===== src/rtl/adder_tx_pkg.sv =====
// adder_tx_pkg: shared types and constants for the adder result serial transmitter.
//   tx_state_t : frame sequencer states (PARITY always present in the encoding)
//   DATA_BITS  : payload bits per frame
//   FRAME_BITS : bit periods per frame (10, or 11 when ADDER_TX_PARITY_EN is defined)
// Optional feature macro: ADDER_TX_PARITY_EN
package adder_tx_pkg;

  typedef enum logic [2:0] {
    IDLE,
    START,
    DATA,
    PARITY,
    STOP
  } tx_state_t;

  localparam int DATA_BITS = 8;

`ifdef ADDER_TX_PARITY_EN
  localparam int FRAME_BITS = 11;
`else
  localparam int FRAME_BITS = 10;
`endif

endpackage


===== src/rtl/adder_tx_baud.sv =====
// adder_tx_baud: bit-period timer for the serial transmitter.
//   clk      in  : clock, rising edge
//   rst_n    in  : synchronous active-low reset
//   clear    in  : hold/restart the count at 0
//   bit_done out : one-cycle pulse on the last cycle of a bit period
module adder_tx_baud #(
  parameter int CLKS_PER_BIT = 16
) (
  input  logic clk,
  input  logic rst_n,
  input  logic clear,
  output logic bit_done
);

  localparam int CW = (CLKS_PER_BIT > 1) ? $clog2(CLKS_PER_BIT) : 1;
  localparam logic [CW-1:0] LAST = CW'(CLKS_PER_BIT - 1);

  logic [CW-1:0] cnt;

  assign bit_done = (cnt == LAST);

  // The count restarts on its own at the bit boundary, so it never wraps
  // through the unused codes when CLKS_PER_BIT is not a power of two.
  always_ff @(posedge clk) begin
    if (!rst_n || clear || bit_done) cnt <= '0;
    else                             cnt <= cnt + CW'(1);
  end

endmodule


===== src/rtl/adder_result_tx.sv =====
// adder_result_tx: sends one 8-bit adder result per valid/ready handshake as an
// asynchronous serial frame (start, 8 data bits LSB first, [even parity], stop).
//   clk       in  : clock, rising edge
//   rst_n     in  : synchronous active-low reset, aborts any frame in flight
//   data_in   in  : result word, captured on acceptance
//   valid_in  in  : data_in valid
//   ready_out out : idle, a word can be accepted
//   tx_out    out : serial line (registered), idles high
//   busy_out  out : frame in progress
// Optional feature macro: ADDER_TX_PARITY_EN (adds the even-parity bit period)
module adder_result_tx
  import adder_tx_pkg::*;
#(
  parameter int CLKS_PER_BIT = 16,
  parameter int DATA_W       = 8
) (
  input  logic              clk,
  input  logic              rst_n,
  input  logic [DATA_W-1:0] data_in,
  input  logic              valid_in,
  output logic              ready_out,
  output logic              tx_out,
  output logic              busy_out
);

  localparam logic [2:0] LAST_BIT = 3'(DATA_BITS - 1);

  tx_state_t         state, next_state;
  logic [DATA_W-1:0] shreg;
  logic [2:0]        bit_idx;
  logic              bit_done;
  logic              baud_clear;
  logic              accept;
`ifdef ADDER_TX_PARITY_EN
  logic              par_q;
`endif

  adder_tx_baud #(.CLKS_PER_BIT(CLKS_PER_BIT)) u_baud (
    .clk      (clk),
    .rst_n    (rst_n),
    .clear    (baud_clear),
    .bit_done (bit_done)
  );

  assign ready_out = (state == IDLE);
  assign busy_out  = !ready_out;
  assign accept    = valid_in && ready_out;

  always_ff @(posedge clk) begin
    if (!rst_n) state <= IDLE;
    else        state <= next_state;
  end

  always_comb begin
    next_state = state;
    baud_clear = 1'b0;
    case (state)
      IDLE: begin
        // Timer held at zero while idle, so acceptance starts a full period.
        baud_clear = 1'b1;
        if (accept) next_state = START;
      end
      START: if (bit_done) next_state = DATA;
      DATA: begin
        if (bit_done && bit_idx == LAST_BIT) begin
`ifdef ADDER_TX_PARITY_EN
          next_state = PARITY;
`else
          next_state = STOP;
`endif
        end
      end
`ifdef ADDER_TX_PARITY_EN
      PARITY: if (bit_done) next_state = STOP;
`endif
      STOP: if (bit_done) next_state = IDLE;
      default: next_state = IDLE;
    endcase
  end

  // Line register loads the value of the bit period that begins at this edge.
  always_ff @(posedge clk) begin
    if (!rst_n) begin
      tx_out  <= 1'b1;
      shreg   <= '0;
      bit_idx <= '0;
`ifdef ADDER_TX_PARITY_EN
      par_q   <= 1'b0;
`endif
    end else begin
      case (state)
        IDLE: begin
          tx_out  <= 1'b1;
          bit_idx <= '0;
          if (accept) begin
            shreg  <= data_in;
            tx_out <= 1'b0;
`ifdef ADDER_TX_PARITY_EN
            par_q  <= ^data_in;
`endif
          end
        end
        START: if (bit_done) tx_out <= shreg[0];
        DATA: begin
          if (bit_done) begin
            if (bit_idx == LAST_BIT) begin
`ifdef ADDER_TX_PARITY_EN
              tx_out <= par_q;
`else
              tx_out <= 1'b1;
`endif
            end else begin
              shreg   <= shreg >> 1;
              tx_out  <= shreg[1];
              bit_idx <= bit_idx + 3'd1;
            end
          end
        end
        default: if (bit_done) tx_out <= 1'b1;
      endcase
    end
  end

endmodule

===== config.mk =====
export PLATFORM = ihp-sg13g2
export DESIGN_NAME = adder_result_tx
export DESIGN_NICKNAME = d
export VERILOG_FILES = /design/src/rtl/adder_tx_pkg.sv /design/src/rtl/adder_tx_baud.sv /design/src/rtl/adder_result_tx.sv
export SDC_FILE = /design/constraint.sdc
export NUM_CORES = 1
export LEC_CHECK = 0
export ABC_CLOCK_PERIOD_IN_PS = 1210
export BUFFER_PORTS_ARGS = -buffer_cell sg13g2_buf_1
export CAP_MARGIN = 5
export CORE_AREA = 20 20 83 86
export CTS_CLUSTER_DIAMETER = 40
export DETAILED_ROUTE_END_ITERATION = 16
export DIE_AREA = 0 0 103 106
export PLACE_DENSITY = 0.68
export SYNTH_ARGS = -nofsm -noshare
export SYNTH_HDL_FRONTEND = slang
export SYNTH_SLANG_ARGS = --single-unit

===== constraint.sdc =====
create_clock -name clk -period 1.21 [get_ports clk]
set_input_delay 0.242 -clock clk [delete_from_list [all_inputs] [get_ports clk]]
set_output_delay 0.242 -clock clk [all_outputs]
set_load 0.1 [all_outputs]

Word level (Yosys, flattened, before mapping)
Index checks and enable logic that the tools add are counted.

Memories kept: 0. Register bits after elaboration: 19. Bits in latches: 0. Bits in read-only memories: 0. Bits in writable memories: 0. Bits of input ports: 11.

Equality and inequality tests: 11. $lt $le $gt $ge: 0. Multiply operators: 0. Reduce and logical (&&, ||, !) cells: 13. Divide/modulo/power cells: 0. Shift operators: 0. Bitwise operators: 0. Add/subtract/negate cells: 2. Mux-type cells: 19.

Operators by type and width (count): $mux W8 (3); $mux W3 (6); $pmux W8 S2 (1); $pmux W3 S4 (1); $ne A2 B2 Y1 const B (5); $reduce_and A4 Y1 (2); $eq A3 B3 Y1 const B (2); $mux W1 (6); $pmux W3 S2 (1); $reduce_and A3 Y1 (2); $add A4 B1 Y4 const B (1); $eq A4 B4 Y1 const B (1); $reduce_bool A2 Y1 (2); $add A3 B1 Y3 const B (1); $eq A3 B1 Y1 const B (1); $eq A3 B2 Y1 const B (1); $logic_not A3 Y1 (1); $pmux W1 S3 (1); $logic_and A1 B1 Y1 (2); $logic_not A1 Y1 (2); $logic_or A1 B1 Y1 (2); $ne A2 B1 Y1 const B (1).

Logic depth before layout (Yosys ltp)
Gate-level depths: netlist (run 1).

Word-level depth: 4. Depth in mapped cells: 7. Gate-level depth less buffers: 6.

Hierarchy
Synthesis (run 1) repeated with hierarchy kept, for this count alone.

Cell total of the unflattened synthesis: 112. Area, all modules: 1861.5 um2.

By module, submodules not included: adder_result_tx (instances 1, cells each 95, sequential area each 734.8 um2, area an instance 1547.6 um2); adder_tx_baud (instances 1, cells each 17, sequential area each 196.0 um2, area an instance 313.9 um2).

Worst setup path before layout (run 1)
Ideal clock, no wire load.

Path type: reg2reg. Start: reg state[0]. End: reg shreg[0]. Data arrival time: 1649 ps. Period minus slack after synthesis: 1782 ps. Slack: -572 ps. Stages on the path, launching flop included: 8. Required time: 1077 ps. Library setup time: 133 ps. Path through: dfrbpq_1 > nor2_1 > nand2b_1 > inv_2 > and2_1 > buf_8 > nand2b_2 > a221oi_1.

Longest elaborated chain between the ends: 4. Elaborated cells between the ends (all ways): 9.

Ends and longest elaborated chain: start: declaration (RTL line adder_result_tx.sv:28) `tx_state_t state, next_state;`; start signal: assignment (RTL line adder_result_tx.sv:51) `else state <= next_state;`; $logic_not A3 Y1 (*) (RTL line adder_result_tx.sv:45) `assign ready_out = (state == IDLE);`; net ready_out (RTL line adder_result_tx.sv:21) `output logic ready_out,`; $logic_and A1 B1 Y1 (RTL line adder_result_tx.sv:47) `assign accept = valid_in && ready_out;`; $ne A2 B1 Y1 (no line); $reduce_and A4 Y1 (no line); end signal: assignment (RTL line adder_result_tx.sv:96) `shreg <= data_in;`; end signal: assignment (RTL line adder_result_tx.sv:113) `shreg <= shreg >> 1;`; end: declaration (RTL line adder_result_tx.sv:29) `logic [DATA_W-1:0] shreg;`.

The timed path passes the listed nets; every way through them passes the cells marked *. A chain may end at the register's enable or synchronous reset.

Final worst setup path (run 1)
Start: reg state[2]. End: out busy_out.

Longest elaborated chain between the ends: 2.

Ends and longest elaborated chain: $logic_not A3 Y1 (RTL line adder_result_tx.sv:45); $logic_not A1 Y1 (RTL line adder_result_tx.sv:46) `assign busy_out = !ready_out;`; end: declaration (RTL line adder_result_tx.sv:23) `output logic busy_out`.

Every way passes these cells.

==> metrics.md, run 1 <==
| Metric | Value |
|---|---|
| Hold Crit Class | in2reg |
| # IOs | 14 |
| Ratio of cells with drive above 1 in the final layout | 0.0921 |
| Period utilization | 0.927 |
| Post-DP HPWL | about 2500 um |
| Die H | approximately 110 um |
| Yosys cell types | 27 |
| Leakage power | between 100 and 150 nW |
| Initial Util | 0.487 |
| Total GRT Usage | 0.0448 |
| Post-synthesis cell area | around 1800 um^2 |
| Avg Vias per Cell | 5.71 |
| Placer Congestion | about 0.47 |
| Post-CTS Hold Fix Bufs | 0 |
| Filler Cell Count | 211 |
| Ys flop type | dfrbpq_1 |
| Reg2reg path depth | 5 |
| Outcome | completed |
| Min cycle time layout | between 1 and 1.5 ns |
| Tot Pwr | between 0.001 and 0.0015 W |
| Vias in the first global route | 905 |
| Top post-synthesis cells by count | dfrbpq_1 (19), nor2_1 (18), o21ai_1 (10) |
| Post-synthesis sequential area ratio | 0.506 |
| Area growth, synth to finish | 16.9% |
| Tapcells | 0 |
| CP Cell Sequence | nand2b_1, buf_1, buf_4 |
| Max-slew headroom | 0.833 |
| Top delay family on crit path | buffers and inverters |
| CTS Root Cell | buf_2 |
| Clock buffer depth | 2 |
| CP max stage cell | dfrbpq_1 |
| Core area | around 3800 um^2 |
| Area share of the largest cell type after synthesis | 0.506 |
| NumNets Final | 164 |
| FF/Latch Area | just over 900 um^2 |
| Crit path launch type | flip-flop |
| Final TNS setup | 0 ns |
| GRT Residual Overflow | 0 |
| DIE AREA | approximately 11,000 um^2 |
| Hold path depth | 3 |
| CTS clock-pin slew for the worst setup and hold paths | 0.06 ns |
| Pin count of the biggest net entering global routing | 9 |
| TritonRoute pass-1 iters | 4 |
| Antenna diode count | 0 |
| RSZ-0062 raised after global routing | no |
| Buf+Inv Stages, Crit Path | 2 |
| Input/output buffers | 13 |
| Final hold vios | 0 |
| Final Max Tran Viols | 0 |
| Initial DRC Count | 28 |
| Die W | 103 um |
| Worst setup path category | reg2out |
| CP arrival | a little under 0.9 ns |
| H-tree depth | 2 |
| Final instance area | ~2100 um^2 |
| FMAX | about 0.89 GHz |
| DRC Markers | 0 |
| P per Cell Area | between 500 and 600 nW/um^2 |
| Most area-hungry cell type in the Yosys netlist | dfrbpq_1 |
| Synth Instances | 110 |
| Number of clock sinks | 19 |
| Ys Warns | 1 |
| Inserted Clock Buffers | 5 |
| DR WL/cell | ~21 um |
| Avg Cell Area, Syn | roughly 17 um^2 |
| Critical path endpoint category | primary output |
| First-pass GRT wire length | around 5400 um |
| Slew @ Worst Pin | ~0.42 ns |
| Worst Path Max Fanout | 7 |
| Setup Skew | 0.00560 ns |
| Maximum vdd ir drop | between 4 and 5 mV |
| Detailed-route via count | just under 900 |
| CTS tree | done |
| Multi-input gate area | ~820 um^2 |
| #FFs+latches synth | 19 |
| Initial antenna violation count | 0 |
| Max_cap viols | 0 |
| Worst path depth | 3 |
| DP Area | between 2000 and 2500 um^2 |
| Top-count cell post-synth | dfrbpq_1 |
| Num rows | 16 |
| Antenna Nets Post-Route | 0 |
| Routed WL | about 3200 um |
| Final setup viols | 0 |
| Worst skew pair latency | between 0.15 and 0.2 ns |
| Crit path largest cell delay | about 0.25 ns |
| Main area contributors after synthesis | dfrbpq_1 (51%), nor2_1 (7.1%), a221oi_1 (5.5%) |
| Worst path required time | a little under 1 ns |
| Max-fanout violation count | 0 |
==> stage by stage <==
stage | cells | hold slack [ns] | setup slack, ns | util
4_1_cts | 151 | 0.215 | 0.0249 | 0.566
3_3_place_gp | 145 | 0.293 | 0.0930 | 0.553
6_report | 152 | 0.221 | 0.0888 | 0.569
3_5_place_dp | 145 | 0.290 | 0.0413 | 0.553
5_1_grt | 152 | 0.225 | 0.0139 | 0.569
2_1_floorplan | 128 | 0.270 | -0.413 | -
==> logic make-up (layout without fill, tap and decap cells) <==
kind of cell           after synthesis  after routing  share of synthesized area
AO/OA/AOI/OAI                       24             24                      0.139
XOR/XNOR                             3              3                     0.0237
buffers and inverters                8             32                     0.0454
flip-flops                          19             19                      0.506
other                                1             19                    0.00395
AND/OR/NAND/NOR                     55             55                      0.281
==> worst paths after layout <==
kind,start,end,slack (ns)
min reg2reg,bit_idx[2],bit_idx[2],0.30
max,state[2],busy_out,0.09
max reg2reg,u_baud.cnt[0],bit_idx[1],0.11
min,data_in[7],shreg[7],0.22
==> state kept, by name, indices dropped and copies added, names as in the netlist <==
signal	count
shreg	8
u_baud.cnt	4
bit_idx	3
state	3
tx_out	1
==> what timing repair did <==
action | in CTS | in global routing
resized for setup | 0 | 1
setup endpoints to repair | 0 | 8
setup buffers | 0 | 1
==> cell type report <==
class                   instances  area share
repair buffers                 22      0.0828
inverters                       4      0.0127
clock inverters                 1     0.00253
tie cells                      19      0.0642
flip-flops and latches         19       0.435
multi-input cells              82       0.382
clock buffers                   5      0.0211
==> placed cells by master (no fill, tap or decap) <==
cell,synthesis,routed
dfrbpq_2,0,2
a221oi_1,7,7
nand2_1,7,7
or2_1,2,2
and3_1,1,1
nor2_1,18,17
and2_1,3,3
xnor2_1,1,1
nand3b_1,3,3
nor2_2,0,1
or3_1,7,7
o21ai_1,10,10
buf_2,0,7
buf_1,1,18
nor4_1,2,2
tiehi,1,19
buf_4,2,2
a21oi_1,7,7
inv_1,3,4
nor3_1,1,1
xor2_1,2,2
inv_4,0,1
dfrbpq_1,19,17
or4_1,1,1
nand3_1,3,3
nand2b_1,3,3
and4_1,1,1
nand2b_2,1,1
nand4_1,2,2
==> report_power, final <==
group | switching (W) | internal, W | total (W)
registers | 0.0000122 | 0.000874 | 0.000887
logic | 0.0000677 | 0.0000338 | 0.000102
clock network | 0.000131 | 0.0000846 | 0.000216
total | 0.000211 | 0.000993 | 0.00120
==> worst reg2reg max path, stage by stage, from the launching register on <==
cell	delay, ns
dfrbpq_1	0.25
nand4_1	0.11
buf_2	0.11
nor4_1	0.28
nand3b_1	0.14
a21oi_1	0.09
==> per-layer routing <==
layer	global-route usage	vias to the layer above	routed length, um
Metal1	-	470	-
Metal2	0.120	387	1740
Metal3	0.0668	11	1380
Metal4	0	0	49
Metal5	0	-	0
Power figures use the tool's default switching activity.
==> inputs of run 2 (changes only) <==
--- a/config.mk
+++ b/config.mk
@@ -5,14 +5,16 @@
 export SDC_FILE = /design/constraint.sdc
 export NUM_CORES = 1
 export LEC_CHECK = 0
-export ABC_CLOCK_PERIOD_IN_PS = 1210
+export ABC_CLOCK_PERIOD_IN_PS = 930
 export BUFFER_PORTS_ARGS = -buffer_cell sg13g2_buf_1
 export CAP_MARGIN = 5
-export CORE_AREA = 20 20 83 86
+export CELL_PAD_IN_SITES_DETAIL_PLACEMENT = 0
+export CELL_PAD_IN_SITES_GLOBAL_PLACEMENT = 1
+export CORE_MARGIN = 20
+export CORE_UTILIZATION = 41
 export CTS_CLUSTER_DIAMETER = 40
 export DETAILED_ROUTE_END_ITERATION = 16
-export DIE_AREA = 0 0 103 106
-export PLACE_DENSITY = 0.68
+export PLACE_DENSITY_LB_ADDON = 0.1
 export SYNTH_ARGS = -nofsm -noshare
 export SYNTH_HDL_FRONTEND = slang
 export SYNTH_SLANG_ARGS = --single-unit
==> constraint.sdc (replaced) <==
create_clock -name clk -period 0.93 [get_ports clk]
set_input_delay 0.186 -clock clk [delete_from_list [all_inputs] [get_ports clk]]
set_output_delay 0.186 -clock clk [all_outputs]
set_load 0.1 [all_outputs]
==> metrics.md, run 2 (same netlist as run 1, synthesis figures left out) <==
| Metric | Value |
|---|---|
| DIE AREA | 11,400 um^2 (+4.8%) |
| Worst setup margin | -0.0497 ns (-0.138 ns) |
| TritonRoute pass-1 iters | 4 (unchanged) |
| Sequential Power Share | 0.709 (-0.027) |
| Inserted Clock Buffers | 5 (unchanged) |
| Pin count of the biggest net entering global routing | 9 (unchanged) |
| Final setup viols | 9 (+9) |
| Power share of the clock group | 0.176 (-0.003) |
| Worst Path Max Fanout | 8 (+1) |
| Commonest non-fill, non-tap cells in the layout | buf_1 (30), tiehi (19), nor2_1 (17) |
| Final instance area | 2490 um^2 (+16%) |
| Tapcells | 0 (unchanged) |
| Critical path endpoint category | flip-flop |
| Input/output buffers | 13 (unchanged) |
| Violated checks | negative setup slack |
| Placed Cells incl. Taps | 164 (+13%) |
| Number of clock sinks | 19 (unchanged) |
| Die W | 107 um (+3.8%) |
| DRC Markers | 0 (unchanged) |
| Internal Pwr Total | 0.00133 W (+34%) |
| Final Max Tran Viols | 0 (unchanged) |
| Largest registers | shreg (8), u_baud.cnt (4) |
| Initial antenna violation count | 0 (unchanged) |
| NumNets Final | 187 (+14%) |
| Clock buffer depth | 2 (unchanged) |
| Hold Crit Class | in2reg |
| Max-fanout violation count | 0 (unchanged) |
| Worst path required time | 1.00 ns (+0.03 ns) |
| Maximum vdd ir drop | 5.58 mV (+23%) |
| GRT Residual Overflow | 0 (unchanged) |
| Period utilization | 1.05 |
| First-pass GRT wire length | 5740 um (+6.1%) |
| Die H | 107 um (+0.90%) |
| DP Area | 2290 um^2 (+9.7%) |
| Psw | 0.000288 W (+37%) |
| Num rows | 17 (+1) |
| Outcome | finished, violations left |
| Post-DP HPWL | 2660 um (+8.4%) |
| Vias in the first global route | 996 (+10%) |
| P per Cell Area | 650 nW/um^2 (+16%) |
| Max-slew headroom | 0.941 (+0.108) |
| CTS clock-pin slew for the worst setup and hold paths | 0.06 ns (about the same) |
| Part of the power in combinational logic | 0.115 (+0.031) |
| CTS tree | done |
| Post-CTS Hold Fix Bufs | 0 (unchanged) |
| FMAX | between 1 and 1.5 GHz |
| Area growth, synth to finish | 35.7% |
| Max FFs per register | 8 (unchanged) |
| Final Non-Filler Cells | 175 (+15%) |
| Hold WS | 0.160 ns (-0.0603 ns) |
| Core area | 4290 um^2 (+14%) |
| DR WL/cell | 20.9 um (+0.17%) |
| Initial DRC Count | 73 (+160%) |
| Avg Vias per Cell | 5.50 (-3.7%) |
| Max_cap viols | 0 (unchanged) |
| Final hold vios | 0 (unchanged) |
| H-tree depth | 2 (unchanged) |
| Antenna diode count | 0 (unchanged) |
| Crit path launch type | flip-flop |
| Setup Skew | 0.00351 ns (-0.00209 ns) |
| Biggest register | shreg |
| Filler Cell Count | 239 (+13%) |
| RSZ-0062 raised after global routing | yes |
| Antenna Nets Post-Route | 0 (unchanged) |
| Leakage power | 126 nW (+15%) |
| Initial Util | 0.429 (-0.0583) |
| Routed WL | 3660 um (+15%) |
| Detailed-route via count | 962 (+11%) |
| Sw Share | 0.178 (+0.00236) |
| Commonest non-fill, non-tap cell in the layout | buf_1 |
| Slew @ Worst Pin | 0.148 ns (-0.270 ns) |
| Placer Congestion | 0.453 (-4.6%) |
| Ratio of cells with drive above 1 in the final layout | 0.183 (+0.0908) |
| Min cycle time layout | between 0.9 and 1 ns |
| Worst setup path category | reg2reg |
| Total GRT Usage | 0.0487 (+0.00386) |
| # IOs | 14 (unchanged) |
| Worst skew pair latency | 0.20 ns (about the same) |
| CP arrival | 1.05 ns (+0.17 ns) |
| CTS Root Cell | buf_2 |
run 2: cell types whose count changed in the layout (fill, tap and decap cells not counted):
cell      delta
buf_1       +12
buf_2        +4
buf_8        +4
dfrbpq_1     -3
dfrbpq_2     +3
buf_16       +2
nand2b_1     -2
nand2b_2     +2
a21oi_1      -1
a21oi_2      +1
and4_1       -1
and4_2       +1
buf_4        +1
run 2: through the flow:
stage          total power, W  setup TNS (ns)  utilization  setup slack (ns)
4_1_cts               0.00161          -0.470        0.559           -0.0672
3_5_place_dp          0.00132          -0.384        0.534           -0.0544
5_1_grt               0.00169           -1.05        0.582            -0.124
3_3_place_gp          0.00132          -0.146        0.534           -0.0379
2_1_floorplan         0.00127           -8.23            -            -0.692
6_report              0.00162          -0.353        0.582           -0.0497
run 2: layout make-up:
class                           instances  area [um^2]  area share
Clock buffer                            5         45.4      0.0182
Clock inverter                          1         5.44     0.00218
Inverter                                4         27.2      0.0109
Multi-Input combinational cell         82          838       0.336
Sequential cell                        19          940       0.377
Tie cell                               19          138      0.0553
Timing Repair Buffer                   45          501       0.201
run 2: what timing repair did:
action	4_1_cts	5_1_grt
gates resized for setup	6	13
pin swaps	4	11
endpoints found under the setup margin	13	20
setup buffers	2	3
run 2: worst max-delay path, stage by stage, from the launching register on:
cell      delay (ns)
dfrbpq_1        0.19
nand4_1         0.17
or4_1           0.23
buf_8           0.10
nand2b_2        0.07
a221oi_1        0.09
run 2: worst paths after layout:
kind	startpoint	endpoint	slack [ns]	cells after the start
setup / recovery	u_baud.cnt[1]	shreg[4]	-0.05	5
hold / removal	data_in[7]	shreg[7]	0.16	3
setup reg to reg	u_baud.cnt[1]	shreg[4]	-0.05	5
hold reg to reg	shreg[7]	shreg[7]	0.32	2
run 2: per-layer routing:
metal,track usage,wire length (um),vias up
Metal1,-,-,516
Metal2,0.129,2060,426
Metal3,0.0728,1490,20
Metal4,0,110,0
Metal5,0,0,-
run 2: power groups by stage:
stage,clock [W],combinational [W],sequential [W]
2_1_floorplan,0,0.0000877,0.00118
3_3_place_gp,0,0.000154,0.00117
3_5_place_dp,0,0.000154,0.00117
4_1_cts,0.000295,0.000170,0.00115
5_1_grt,0.000334,0.000203,0.00115
6_report,0.000286,0.000186,0.00115
==> inputs of run 3 (changes only) <==
--- a/config.mk
+++ b/config.mk
@@ -15,6 +15,7 @@
 export CTS_CLUSTER_DIAMETER = 40
 export DETAILED_ROUTE_END_ITERATION = 16
 export PLACE_DENSITY_LB_ADDON = 0.1
+export RECOVER_POWER = 100
 export SYNTH_ARGS = -nofsm -noshare
 export SYNTH_HDL_FRONTEND = slang
 export SYNTH_SLANG_ARGS = --single-unit
==> metrics.md, run 3 (same netlist as run 1, synthesis figures left out) <==
| Metric | Value |
|---|---|
| Outcome | finished, violations left |
| Violated checks | negative setup slack |
| Slew @ Worst Pin | 0.213 ns (+0.0650 ns) |
| Number of clock sinks | 19 (unchanged) |
| Final setup viols | 9 (unchanged) |
| TritonRoute pass-1 iters | 4 (unchanged) |
| Final Util | 0.580 (-0.00169) |
| Grt Metal2 use | 0.129 (unchanged) |
| Gr busiest metal | Metal2 |
| Hold Crit Class | in2reg |
| First-pass GRT wire length | 5740 um (unchanged) |
| Max_cap viols | 0 (unchanged) |
| Post-CTS Hold Fix Bufs | 0 (unchanged) |
| CTS clock-pin slew for the worst setup and hold paths | 0.06 ns (about the same) |
| Setup Skew | 0.00351 ns (+0.000000890 ns) |
| Maximum vdd ir drop | 5.58 mV (about the same) |
| Tot Pwr | 0.00162 W (-0.18%) |
| # IOs | 14 (unchanged) |
| Initial antenna violation count | 0 (unchanged) |
| P per Cell Area | 651 nW/um^2 (+0.11%) |
| Pin count of the biggest net entering global routing | 9 (unchanged) |
| Initial DRC Count | 64 (-12%) |
| CTS tree | done |
| DRC Markers | 0 (unchanged) |
| Ratio of cells with drive above 1 in the final layout | 0.177 (-0.00571) |
| Metal3 capacity usage during global routing | 0.0728 (unchanged) |
| Critical path endpoint category | flip-flop |
| Inserted Clock Buffers | 5 (unchanged) |
| Commonest non-fill, non-tap cells in the layout | buf_1 (31), tiehi (19), nor2_1 (17) |
| NumNets Final | 187 (unchanged) |
| Max-slew headroom | 0.915 (-0.0259) |
| Final Max Tran Viols | 0 (unchanged) |
| Period utilization | 1.05 (about the same) |
| Worst Path Max Fanout | 8 (unchanged) |
| DIE AREA | 11,400 um^2 (unchanged) |
| Antenna Nets Post-Route | 0 (unchanged) |
| Biggest register | shreg |
| Crit path launch type | flip-flop |
| Input/output buffers | 13 (unchanged) |
| CTS Root Cell | buf_2 |
| Max-fanout violation count | 0 (unchanged) |
| Max FFs per register | 8 (unchanged) |
| Vias in the first global route | 996 (unchanged) |
| Tapcells | 0 (unchanged) |
| Commonest non-fill, non-tap cell in the layout | buf_1 |
| Largest registers | shreg (8), u_baud.cnt (4) |
| Detailed-route via count | 966 (+0.42%) |
| CP arrival | 1.05 ns (about the same) |
| Num rows | 17 (unchanged) |
| Die H | 107 um (unchanged) |
| Avg Vias per Cell | 5.52 (+0.42%) |
| Total GRT Usage | 0.0487 (unchanged) |
| Antenna diode count | 0 (unchanged) |
| Placer Congestion | 0.453 (unchanged) |
| DR WL/cell | 21.0 um (about the same) |
| Routed WL | 3670 um (about the same) |
| Initial Util | 0.429 (unchanged) |
| Core area | 4290 um^2 (unchanged) |
| RSZ-0062 raised after global routing | yes |
| Worst path required time | 1.00 ns (about the same) |
| Area growth, synth to finish | 35.3% |
| Post-DP HPWL | 2660 um (unchanged) |
| FMAX | 1.02 GHz (about the same) |
| GRT Residual Overflow | 0 (unchanged) |
| Clock buffer depth | 2 (unchanged) |
| H-tree depth | 2 (unchanged) |
| Final hold vios | 0 (unchanged) |
| Leakage power | 126 nW (+0.13%) |
| Metal4 Use GR | 0 (unchanged) |
| Worst setup path category | reg2reg |
| Worst setup margin | -0.0495 ns (+0.000155 ns) |
| Final TNS setup | -0.351 ns (+0.00277 ns) |
| Min cycle time layout | 0.980 ns (-0.000155 ns) |
| Worst skew pair latency | 0.20 ns (about the same) |
| Die W | 107 um (unchanged) |
| Filler Cell Count | 240 (+0.42%) |
-- run 3: path summary, 6_finish.rpt --
path	startpoint	to	slack [ns]	cells after the start
setup / recovery	u_baud.cnt[1]	shreg[4]	-0.05	5
hold / removal	data_in[7]	shreg[7]	0.16	3
setup reg to reg	u_baud.cnt[1]	shreg[4]	-0.05	5
hold reg to reg	shreg[7]	shreg[7]	0.32	2
-- run 3: metal layers --
metal	share of wire	routed length [um]
Metal5	0	0
Metal4	0.024	89
Metal3	0.41	1500
Metal2	0.57	2080
-- run 3: worst max-delay path: stages, from the launching register on --
cell	delay, ns
dfrbpq_1	0.19
nand4_1	0.17
or4_1	0.23
buf_8	0.10
nand2b_2	0.07
a221oi_1	0.09
-- run 3: final cells by class --
cell class	count	area (um^2)	share of cell area
clock buffers	5	45.4	0.0182
clock inverters	1	5.44	0.00219
inverters	4	27.2	0.0109
multi-input cells	82	838	0.337
flip-flops and latches	19	940	0.378
tie cells	19	138	0.0554
repair buffers	45	494	0.198
-- run 3: metrics by stage --
stage	hold WS, ns	cell area, um^2	setup slack, ns	std cells
6_report	0.162	2490	-0.0495	175
3_3_place_gp	0.306	2290	-0.0379	164
3_5_place_dp	0.310	2290	-0.0544	164
4_1_cts	0.159	2400	-0.0672	172
2_1_floorplan	0.270	1980	-0.692	128
5_1_grt	0.145	2490	-0.124	175
-- run 3: power by group --
group	total, W	internal, W	switching, W
sequential	0.00115	0.00114	0.0000119
combinational	0.000184	0.0000829	0.000101
clock	0.000285	0.000110	0.000175
-- run 3: timing repair --
action                     in CTS  in global routing
hold endpoints to repair        0                  0
pin swaps                       4                 11
gates resized for setup         6                 13
setup buffers                   2                  3
setup endpoints to repair      13                 20
